$ cat src/rtl/rom_sequencer_if.sv
// Command bus between the ROM sequencer and the downstream consumer.
// The sequencer is the master: it offers bus_data_o under bus_valid_o and
// the consumer accepts it with bus_ready_i.
interface rom_sequencer_if #(
    parameter int OPW = 10
);
    logic           bus_valid_o;
    logic           bus_ready_i;
    logic [OPW-1:0] bus_data_o;

    modport master (
        output bus_valid_o,
        output bus_data_o,
        input  bus_ready_i
    );

    modport slave (
        input  bus_valid_o,
        input  bus_data_o,
        output bus_ready_i
    );
endinterface

$ cat src/rtl/rom_sequencer.sv
// ROM-driven command sequencer. Fetches 3-bit-opcode instructions from a
// registered-read ROM and executes NOP / WR / WAIT / JMP / HALT. Every
// output is a register, updated on the same edge as the state transition,
// so each output always reflects the state it belongs to.
module rom_sequencer #(
    parameter  int ADDR_WIDTH = 8,
    parameter  int DATA_WIDTH = 13,
    localparam int OPW        = DATA_WIDTH - 3
) (
    input  logic                  clk_i,
    input  logic                  rst_i,
    input  logic                  start_i,
    input  logic [ADDR_WIDTH-1:0] start_addr_i,
    output logic [ADDR_WIDTH-1:0] rom_addr_o,
    output logic                  rom_rden_o,
    input  logic [DATA_WIDTH-1:0] rom_data_i,
    rom_sequencer_if.master       bus,
    output logic                  busy_o,
    output logic                  done_o,
    output logic                  err_o
);

    typedef enum logic [2:0] {
        IDLE,
        FETCH,
        DECODE,
        WRITE,
        WAIT
    } state_t;

    localparam logic [2:0] OP_NOP  = 3'b000;
    localparam logic [2:0] OP_WR   = 3'b001;
    localparam logic [2:0] OP_WAIT = 3'b010;
    localparam logic [2:0] OP_JMP  = 3'b011;
    localparam logic [2:0] OP_HALT = 3'b100;

    state_t                state;
    logic [ADDR_WIDTH-1:0] pc;
    logic [OPW-1:0]        cnt;
    logic                  rden_q;
    logic                  valid_q;
    logic [OPW-1:0]        data_q;
    logic                  busy_q;
    logic                  done_q;
    logic                  err_q;

    logic [2:0]            op;
    logic [OPW-1:0]        operand;

    assign op      = rom_data_i[DATA_WIDTH-1 -: 3];
    assign operand = rom_data_i[OPW-1:0];

    assign rom_addr_o      = pc;
    assign rom_rden_o      = rden_q;
    assign bus.bus_valid_o = valid_q;
    assign bus.bus_data_o  = data_q;
    assign busy_o          = busy_q;
    assign done_o          = done_q;
    assign err_o           = err_q;

    // Sequencer FSM: state, PC, wait counter and all registered outputs.
    always_ff @(posedge clk_i) begin
        if (rst_i) begin
            state   <= IDLE;
            pc      <= '0;
            cnt     <= '0;
            rden_q  <= 1'b0;
            valid_q <= 1'b0;
            data_q  <= '0;
            busy_q  <= 1'b0;
            done_q  <= 1'b0;
            err_q   <= 1'b0;
        end else begin
            // done is a single-cycle pulse; only the end-of-program paths raise it
            done_q <= 1'b0;
            unique case (state)
                IDLE: begin
                    if (start_i) begin
                        pc     <= start_addr_i;
                        err_q  <= 1'b0;
                        rden_q <= 1'b1;
                        busy_q <= 1'b1;
                        state  <= FETCH;
                    end
                end

                FETCH: begin
                    // ROM read was issued this cycle; its data is valid in DECODE
                    rden_q <= 1'b0;
                    state  <= DECODE;
                end

                DECODE: begin
                    // JMP overrides this increment below; the width wraps naturally
                    pc <= pc + ADDR_WIDTH'(1);
                    unique case (op)
                        OP_NOP: begin
                            rden_q <= 1'b1;
                            state  <= FETCH;
                        end
                        OP_WR: begin
                            data_q  <= operand;
                            valid_q <= 1'b1;
                            state   <= WRITE;
                        end
                        OP_WAIT: begin
                            if (operand == '0) begin
                                rden_q <= 1'b1;
                                state  <= FETCH;
                            end else begin
                                cnt   <= operand;
                                state <= WAIT;
                            end
                        end
                        OP_JMP: begin
                            pc     <= operand[ADDR_WIDTH-1:0];
                            rden_q <= 1'b1;
                            state  <= FETCH;
                        end
                        OP_HALT: begin
                            done_q <= 1'b1;
                            busy_q <= 1'b0;
                            state  <= IDLE;
                        end
                        default: begin
                            err_q  <= 1'b1;
                            done_q <= 1'b1;
                            busy_q <= 1'b0;
                            state  <= IDLE;
                        end
                    endcase
                end

                WRITE: begin
                    // valid_q is high throughout WRITE, so ready alone completes the handshake
                    if (bus.bus_ready_i) begin
                        valid_q <= 1'b0;
                        rden_q  <= 1'b1;
                        state   <= FETCH;
                    end
                end

                WAIT: begin
                    cnt <= cnt - OPW'(1);
                    if (cnt == OPW'(1)) begin
                        rden_q <= 1'b1;
                        state  <= FETCH;
                    end
                end

                default: begin
                    state <= IDLE;
                end
            endcase
        end
    end

endmodule

$ cat src/flat_wrapper.sv
// flat-port wrapper written by rule: the top's interface ports become plain ports
module rom_sequencer_flat 
#(
    parameter  int ADDR_WIDTH = 8,
    parameter  int DATA_WIDTH = 13,
    localparam int OPW        = DATA_WIDTH - 3
)
  (clk_i, rst_i, start_i, start_addr_i, rom_addr_o, rom_rden_o, rom_data_i, busy_o, done_o, err_o, bus_bus_valid_o, bus_bus_data_o, bus_bus_ready_i);
  rom_sequencer_if #(.OPW(((13) - 3))) bus_i ();
  input  logic clk_i;
  input  logic rst_i;
  input  logic start_i;
  input  logic [ADDR_WIDTH-1:0] start_addr_i;
  output logic [ADDR_WIDTH-1:0] rom_addr_o;
  output logic rom_rden_o;
  input  logic [DATA_WIDTH-1:0] rom_data_i;
  output logic busy_o;
  output logic done_o;
  output logic err_o;
  output wire logic [$bits(bus_i.bus_valid_o)-1:0] bus_bus_valid_o;
  output wire logic [$bits(bus_i.bus_data_o)-1:0] bus_bus_data_o;
  input wire logic [$bits(bus_i.bus_ready_i)-1:0] bus_bus_ready_i;
  assign bus_bus_valid_o = bus_i.bus_valid_o;
  assign bus_bus_data_o = bus_i.bus_data_o;
  assign bus_i.bus_ready_i = bus_bus_ready_i;
  rom_sequencer #(.ADDR_WIDTH(ADDR_WIDTH), .DATA_WIDTH(DATA_WIDTH)) u_core (.clk_i(clk_i), .rst_i(rst_i), .start_i(start_i), .start_addr_i(start_addr_i), .rom_addr_o(rom_addr_o), .rom_rden_o(rom_rden_o), .rom_data_i(rom_data_i), .bus(bus_i), .busy_o(busy_o), .done_o(done_o), .err_o(err_o));
endmodule
$ cat config.mk
export PLATFORM = ihp-sg13g2
export DESIGN_NAME = rom_sequencer_flat
export DESIGN_NICKNAME = d
export VERILOG_FILES = /design/src/rtl/rom_sequencer_if.sv /design/src/rtl/rom_sequencer.sv /design/src/flat_wrapper.sv
export SDC_FILE = /design/constraint.sdc
export NUM_CORES = 1
export LEC_CHECK = 0
export ABC_AREA = 1
export BUFFER_PORTS_ARGS = -buffer_cell sg13g2_buf_2
export CAP_MARGIN = 20
export CORE_MARGIN = 30
export CORE_UTILIZATION = 55
export DETAILED_ROUTE_END_ITERATION = 10
export PLACE_DENSITY = 0.79
export SLEW_MARGIN = 10
export SYNTH_ARGS = -nofsm -noshare
export SYNTH_HDL_FRONTEND = slang
export SYNTH_SLANG_ARGS = --single-unit
export TNS_END_PERCENT = 1
$ cat constraint.sdc
create_clock -name clk_i -period 2.1 [get_ports clk_i]
set_input_delay 0.21 -clock clk_i [delete_from_list [all_inputs] [get_ports clk_i]]
set_output_delay 0.21 -clock clk_i [all_outputs]
set_load 0.01 [all_outputs]
==> results of run 1 <==
-- final cells by class --
cell class | count | area (µm²)
Timing Repair Buffer | 59 | 513
Inverter | 51 | 294
Multi-Input combinational cell | 194 | 1760
Tie cell | 36 | 261
Clock buffer | 9 | 131
Clock inverter | 4 | 21.8
Fill cell | 395 | 2200
Sequential cell | 36 | 1760
-- sequential cells by signal (all words and copies together) (netlist names) --
| name | flops |
|---|---|
| u_core.bus.bus_valid_o | 1 |
| u_core.state | 3 |
| u_core.busy_o | 1 |
| u_core.done_o | 1 |
| u_core.rom_addr_o | 8 |
| u_core.bus.bus_data_o | 10 |
| u_core.rom_rden_o | 1 |
| u_core.err_o | 1 |
| u_core.cnt | 10 |
-- cells in the final DEF, fill, tap and decap left out --
cell      synthesis  final
inv_1            46     50
buf_2             3     47
a21oi_1          38     38
dfrbpq_1         36     36
tiehi             1     36
nand2_1          35     35
nor2_1           33     33
o21ai_1          23     23
nand3_1          16     16
nor3_1           12     12
buf_1             3     12
buf_4             0      9
nor3_2            6      6
nor2_2            6      6
nand2_2           4      4
a221oi_1          4      4
inv_2             3      3
nand4_1           3      3
a22oi_1           3      3
inv_4             2      2
xnor2_1           2      2
nand2b_1          2      2
nor4_1            2      2
nor2b_1           2      2
nor2b_2           1      1
a21oi_2           1      1
a21o_1            1      1
-- through the flow --
| stage | instance area, µm² | hold slack [ns] | utilization | setup slack [ns] |
|---|---|---|---|---|
| 6_report | 4740 | 0.155 | 0.683 | 0.692 |
| 5_1_grt | 4740 | 0.139 | 0.683 | 0.590 |
| 4_1_cts | 4740 | 0.151 | 0.683 | 0.705 |
| 3_5_place_dp | 4590 | 0.284 | 0.661 | 0.752 |
| 3_3_place_gp | 4590 | 0.279 | 0.661 | 0.731 |
| 2_1_floorplan | 4130 | 0.266 | - | 1.05 |
-- cells by family after synthesis --
kind of cell / Yosys count
xor+xnor: 2
simple gates: 122
buf+inv: 57
flops: 36
compound gates: 70
other cells: 1
-- worst reg2reg max path, delay by kind of cell, from the launching register on --
kind	cells	stage delay (ns)
buffers and inverters	4	0.50
AND/OR/NAND/NOR	3	0.36
flip-flops	1	0.24
AO/OA/AOI/OAI	2	0.17
-- power by group through the flow --
| stage | combinational [mW] | clock [mW] | sequential (mW) |
|---|---|---|---|
| 5_1_grt | 0.233 | 0.360 | 1.01 |
| 6_report | 0.207 | 0.330 | 1.01 |
| 3_5_place_dp | 0.206 | 0 | 1.02 |
| 4_1_cts | 0.208 | 0.338 | 1.01 |
| 2_1_floorplan | 0.120 | 0 | 1.02 |
| 3_3_place_gp | 0.203 | 0 | 1.02 |
-- worst max path at each step --
stage	from	end	slack, ns	depth (start not counted)
floorplan	u_core.state[1]	u_core.cnt[8]	1.05	9
global placement	u_core.state[2]	u_core.bus.bus_data_o[4]	0.73	9
detailed placement	u_core.state[2]	u_core.bus.bus_data_o[7]	0.75	9
CTS	u_core.state[2]	u_core.bus.bus_data_o[7]	0.70	9
global route	u_core.state[2]	u_core.bus.bus_data_o[7]	0.59	9
finish	u_core.state[2]	u_core.bus.bus_data_o[7]	0.69	9
-- routing by layer --
layer	global-route usage	vias to the layer above
Metal1	-	1135
Metal5	0	-
Metal3	0.0974	43
Metal2	0.132	921
Metal4	0	0
==> metrics, run 1 <==
Slew Viols, Final 0; Crit-path slowest cell dfrbpq_1; Lkg Pwr about 150 nW; 1st-pass router iterations 4; Metal4 wire len approximately 170 µm; WL/cell roughly 22 µm; Reg-to-Reg End u_core.bus.bus_data_o[7]; Crit path required time roughly 2.2 ns; Pwr Total about 1.5 mW; Worst R2R Path Depth 9; pwr dens 327 mW/mm²; Cells after DPL roughly 380; CP delay by family, top buffers and inverters; Switching Fraction 0.207; area grow syn2layout 22.5%; layout cell share with drive strength beyond 1 0.203; routed length on Metal3 roughly 4.1 mm; minimum clock period ~1.4 ns; CTS H-tree depth 3; power share of the clock group 0.213; tap cell count 0; WP buf/inv 4; ANT cells 0; post-synthesis sequential area ratio 0.455; Commonest cells post-synth 46 x inv_1, 38 x a21oi_1, 36 x dfrbpq_1; largest net degree at the start of global routing 9; status complete, no violations; CTS tree done; area of the die between 0.02 and 0.025 mm²; Final period util 0.671; post-synthesis compound-gate area fraction 0.173; most frequent cell after synthesis inv_1; skew final 0.00592 ns; Final nets about 410; simple-gate area share of the yosys netlist 0.273; final setup vio count 0; mux contribution to synthesized area 0; fmax roughly 710 MHz; Seq cells post-synth 36; post-route insts no fill 389; Clock Latency Late Sink 0.23 ns; starting density of the core 0.557; Combinational Power Share 0.134; # DRC 0; worst reg2reg startpoint u_core.state[2]; Crit Path Max Fanout 8; Synth area leader dfrbpq_1; routed vias/inst between 5 and 6; Setup TNS Final 0 ns; slew margin rel. 0.898; antenna violations before repair 0; largest family of logic cells by synthesized area simple AND/OR/NAND/NOR gates; ys flop type dfrbpq_1; wl on Metal2 ~4.2 mm; Placer Congestion 0.537; DRT Wirelength around 8.4 mm; Post-DRT Antenna Nets 0; Post-Syn Instances ~290; PortBufs 47; vias after detailed routing 2099; CP peak stage delay approximately 0.24 ns; Data arrival, critical path 1.50 ns; Post-CTS Setup Repair Bufs 0; Die Y ~140 µm; Final Hold Vio Count 0; Detailed Place HPWL a little under 7 mm; P_sw roughly 320 µW; top post-synthesis cells by area dfrbpq_1 46%, a21oi_1 8.9%, nand2_1 6.6%; Yosys top cell area share 0.455; row count 22; Top Layer Used Metal4; Root Buffer buf_4; Hold Crit Endpoint u_core.rom_addr_o[5]; Setup crit start kind flop; global-route wire length before repair around 13 mm; Critical Path, Cell by Cell nor3_2 > nand2_2 > inv_1 > nand2_2 > inv_2 > buf_1 > buf_1 > o21ai_1 > a21oi_1; Slew @ Worst Pin roughly 0.25 ns; post-CTS sizing 0; CTS Sinks 36; Flop pwr share 0.653; Synth Cell Area between 0.003 and 0.004 mm²; Congestion Overflow GR 0; 1st-iter DRT viols 150; area of the core 0.00695 mm²; xor and xnor area share after synthesis 0.00750; Max Cap Violations 0; internal reg-to-reg setup slack 0.69 ns; Crit. End Element flop; critical path type flop to flop; VDD IR max approximately 4.6 mV; number of max-fanout violations in the final report 0; hold depth 3; hold_buf cts 0; RSZ-0062 raised after global routing no; Yosys cell types 26; Worst-path clk slew ~0.04 ns; I/O pins 48; Syn. warnings 1; vias in the first global route about 2100; gr usage total 0.0565; Tightest Hold Check Type input port to flop; Avg Cell Area, Syn roughly 13 µm²; Die X 144 µm; Hold Startpoint start_addr_i[5]; total CTS buffers 9; CTS max path bufs 2; Pint about 1.2 mW
(Power assumes the default switching activity.)
==> inputs of run 2 (changes only) <==
- CORE_UTILIZATION: 55 -> 50
- PLACE_DENSITY: 0.79 -> 0.75
- clock period: 2.1 -> 1.2 ns (I/O delays scaled with it)
==> metrics, run 2 (same netlist as run 1, synthesis figures left out) <==
DRT Wirelength 8.97 mm (+6.2%); vias in the first global route 2149 (+2.1%); final worst slack 0.0690 ns (-0.623 ns); number of max-fanout violations in the final report 0 (unchanged); Lkg Pwr 186 nW (+23%); most frequent cells in the layout 51 x buf_2, 50 x inv_1, 38 x a21oi_1; antenna violations before repair 0 (unchanged); Tightest Hold Check Type input port to flop; area of the die 0.0219 mm² (+5.8%); status complete, no violations; area of the core 0.00760 mm² (+9.4%); Crit path top cell by count nand2_2; RSZ-0062 raised after global routing yes; global-route wire length before repair 13.3 mm (+4.5%); pwr dens 560 mW/mm² (+71%); CTS tree done; CP peak stage delay 0.22 ns (-0.02 ns); 1st-pass router iterations 4 (unchanged); Worst-path clk slew 0.04 ns (about the same); Max Cap Violations 0 (unchanged); Post-DP Area 0.00471 mm² (+2.6%); Root Buffer buf_4; final setup vio count 0 (unchanged); critical path type flop to flop; ANT cells 0 (unchanged); largest net degree at the start of global routing 9 (unchanged); commonest non-fill, non-tap cell in the layout buf_2; Crit Path Max Fanout 8 (unchanged); # DRC 0 (unchanged); Slew Viols, Final 0 (unchanged); routed length on Metal3 3.99 mm (-2.8%); Crit. End Element flop; Clock Latency Late Sink 0.22 ns (about the same); Data arrival, critical path 1.22 ns (-0.28 ns); VDD IR max 5.21 mV (+13%); CTS max path bufs 2 (unchanged); layout cell share with drive strength beyond 1 0.221 (+0.0178); total CTS buffers 9 (unchanged); Post-DRT Antenna Nets 0 (unchanged); CTS H-tree depth 3 (unchanged); Final nets 426 (+3.4%); Pwr Total 2.74 mW (+77%); Placer Congestion 0.513 (-4.4%); Critical Path, Cell by Cell inv_4 > nor3_2 > nand2_2 > inv_1 > nand2_2 > inv_2 > buf_2 > o21ai_1 > a21oi_1; starting density of the core 0.510 (-0.0477); Slew @ Worst Pin 0.215 ns (-0.0398 ns); slew margin rel. 0.914 (+0.0159); DP Worst Slack 0.0797 ns (-0.672 ns); 1st-iter DRT viols 124 (-17%); fmax 884 MHz (+25%); WP buf/inv 4 (unchanged); hold_buf cts 0 (unchanged); CP delay by family, top buffers and inverters; WL/cell 22.2 µm (+2.5%); Setup crit start kind flop; Die X 148 µm (+2.8%); vias after detailed routing 2173 (+3.5%); CTS Sinks 36 (unchanged); Crit-path slowest cell dfrbpq_2; Die Y 148 µm (+2.8%); cell area after layout 0.00489 mm² (+3.2%); routed vias/inst 5.39 (about the same); row count 23 (+4.5%); Detailed Place HPWL 7.38 mm (+6.6%); wl on Metal2 4.72 mm (+13%); Metal4 wire len 259 µm (+57%); I/O pins 48 (unchanged); PortBufs 47 (unchanged); skew final 0.00596 ns (+0.0000457 ns); Congestion Overflow GR 0 (unchanged); gr usage total 0.0554 (-0.00108); tap cell count 0 (unchanged); Final Hold Vio Count 0 (unchanged); minimum clock period 1.13 ns (-0.277 ns); Final period util 0.943 (+0.272); area grow syn2layout 26.4%; Crit path required time 1.29 ns (-0.90 ns)
run 2: per-layer routing:
metal   global-route usage  share of wire
Metal5                   0              0
Metal4                   0          0.029
Metal3              0.0880           0.44
Metal2               0.139           0.53
run 2: cell type report:
cell class	count	area [µm²]
fill	429	2700
tie	36	261
clock inverter	4	21.8
sequential	36	1770
clock buffer	9	131
timing repair buffer	73	646
multi-input combinational	194	1770
inverter	51	294
run 2: repair_timing:
| action | 4_1_cts | 5_1_grt |
|---|---|---|
| setup buffers | 0 | 2 |
| endpoints found under the setup margin | 0 | 10 |
| resized for setup | 0 | 4 |
| hold endpoints to repair | 0 | 0 |
run 2: stage by stage:
stage               TNS [ns]  hold slack [ns]  utilization  std cells
floorplan                  0            0.176            -        323
global placement           0            0.260        0.620        388
detailed placement         0            0.260        0.620        388
CTS                        0           0.0191        0.640        401
global route         -0.0819          0.00353        0.644        403
finish                     0           0.0284        0.644        403
run 2: worst paths after layout:
path                   start                  endpoint  slack [ns]  cells after the start
min reg2reg     u_core.err_o              u_core.err_o        0.29                      2
min                    rst_i             u_core.cnt[3]        0.03                      2
max reg2reg  u_core.state[1]  u_core.bus.bus_data_o[1]        0.07                      9
max          u_core.state[1]  u_core.bus.bus_data_o[1]        0.07                      9
run 2: where the power goes:
part           total (mW)  switching (mW)  internal, mW
Combinational       0.401           0.243         0.158
Sequential           1.76          0.0384          1.72
Clock               0.576           0.291         0.285
Total                2.74           0.573          2.17
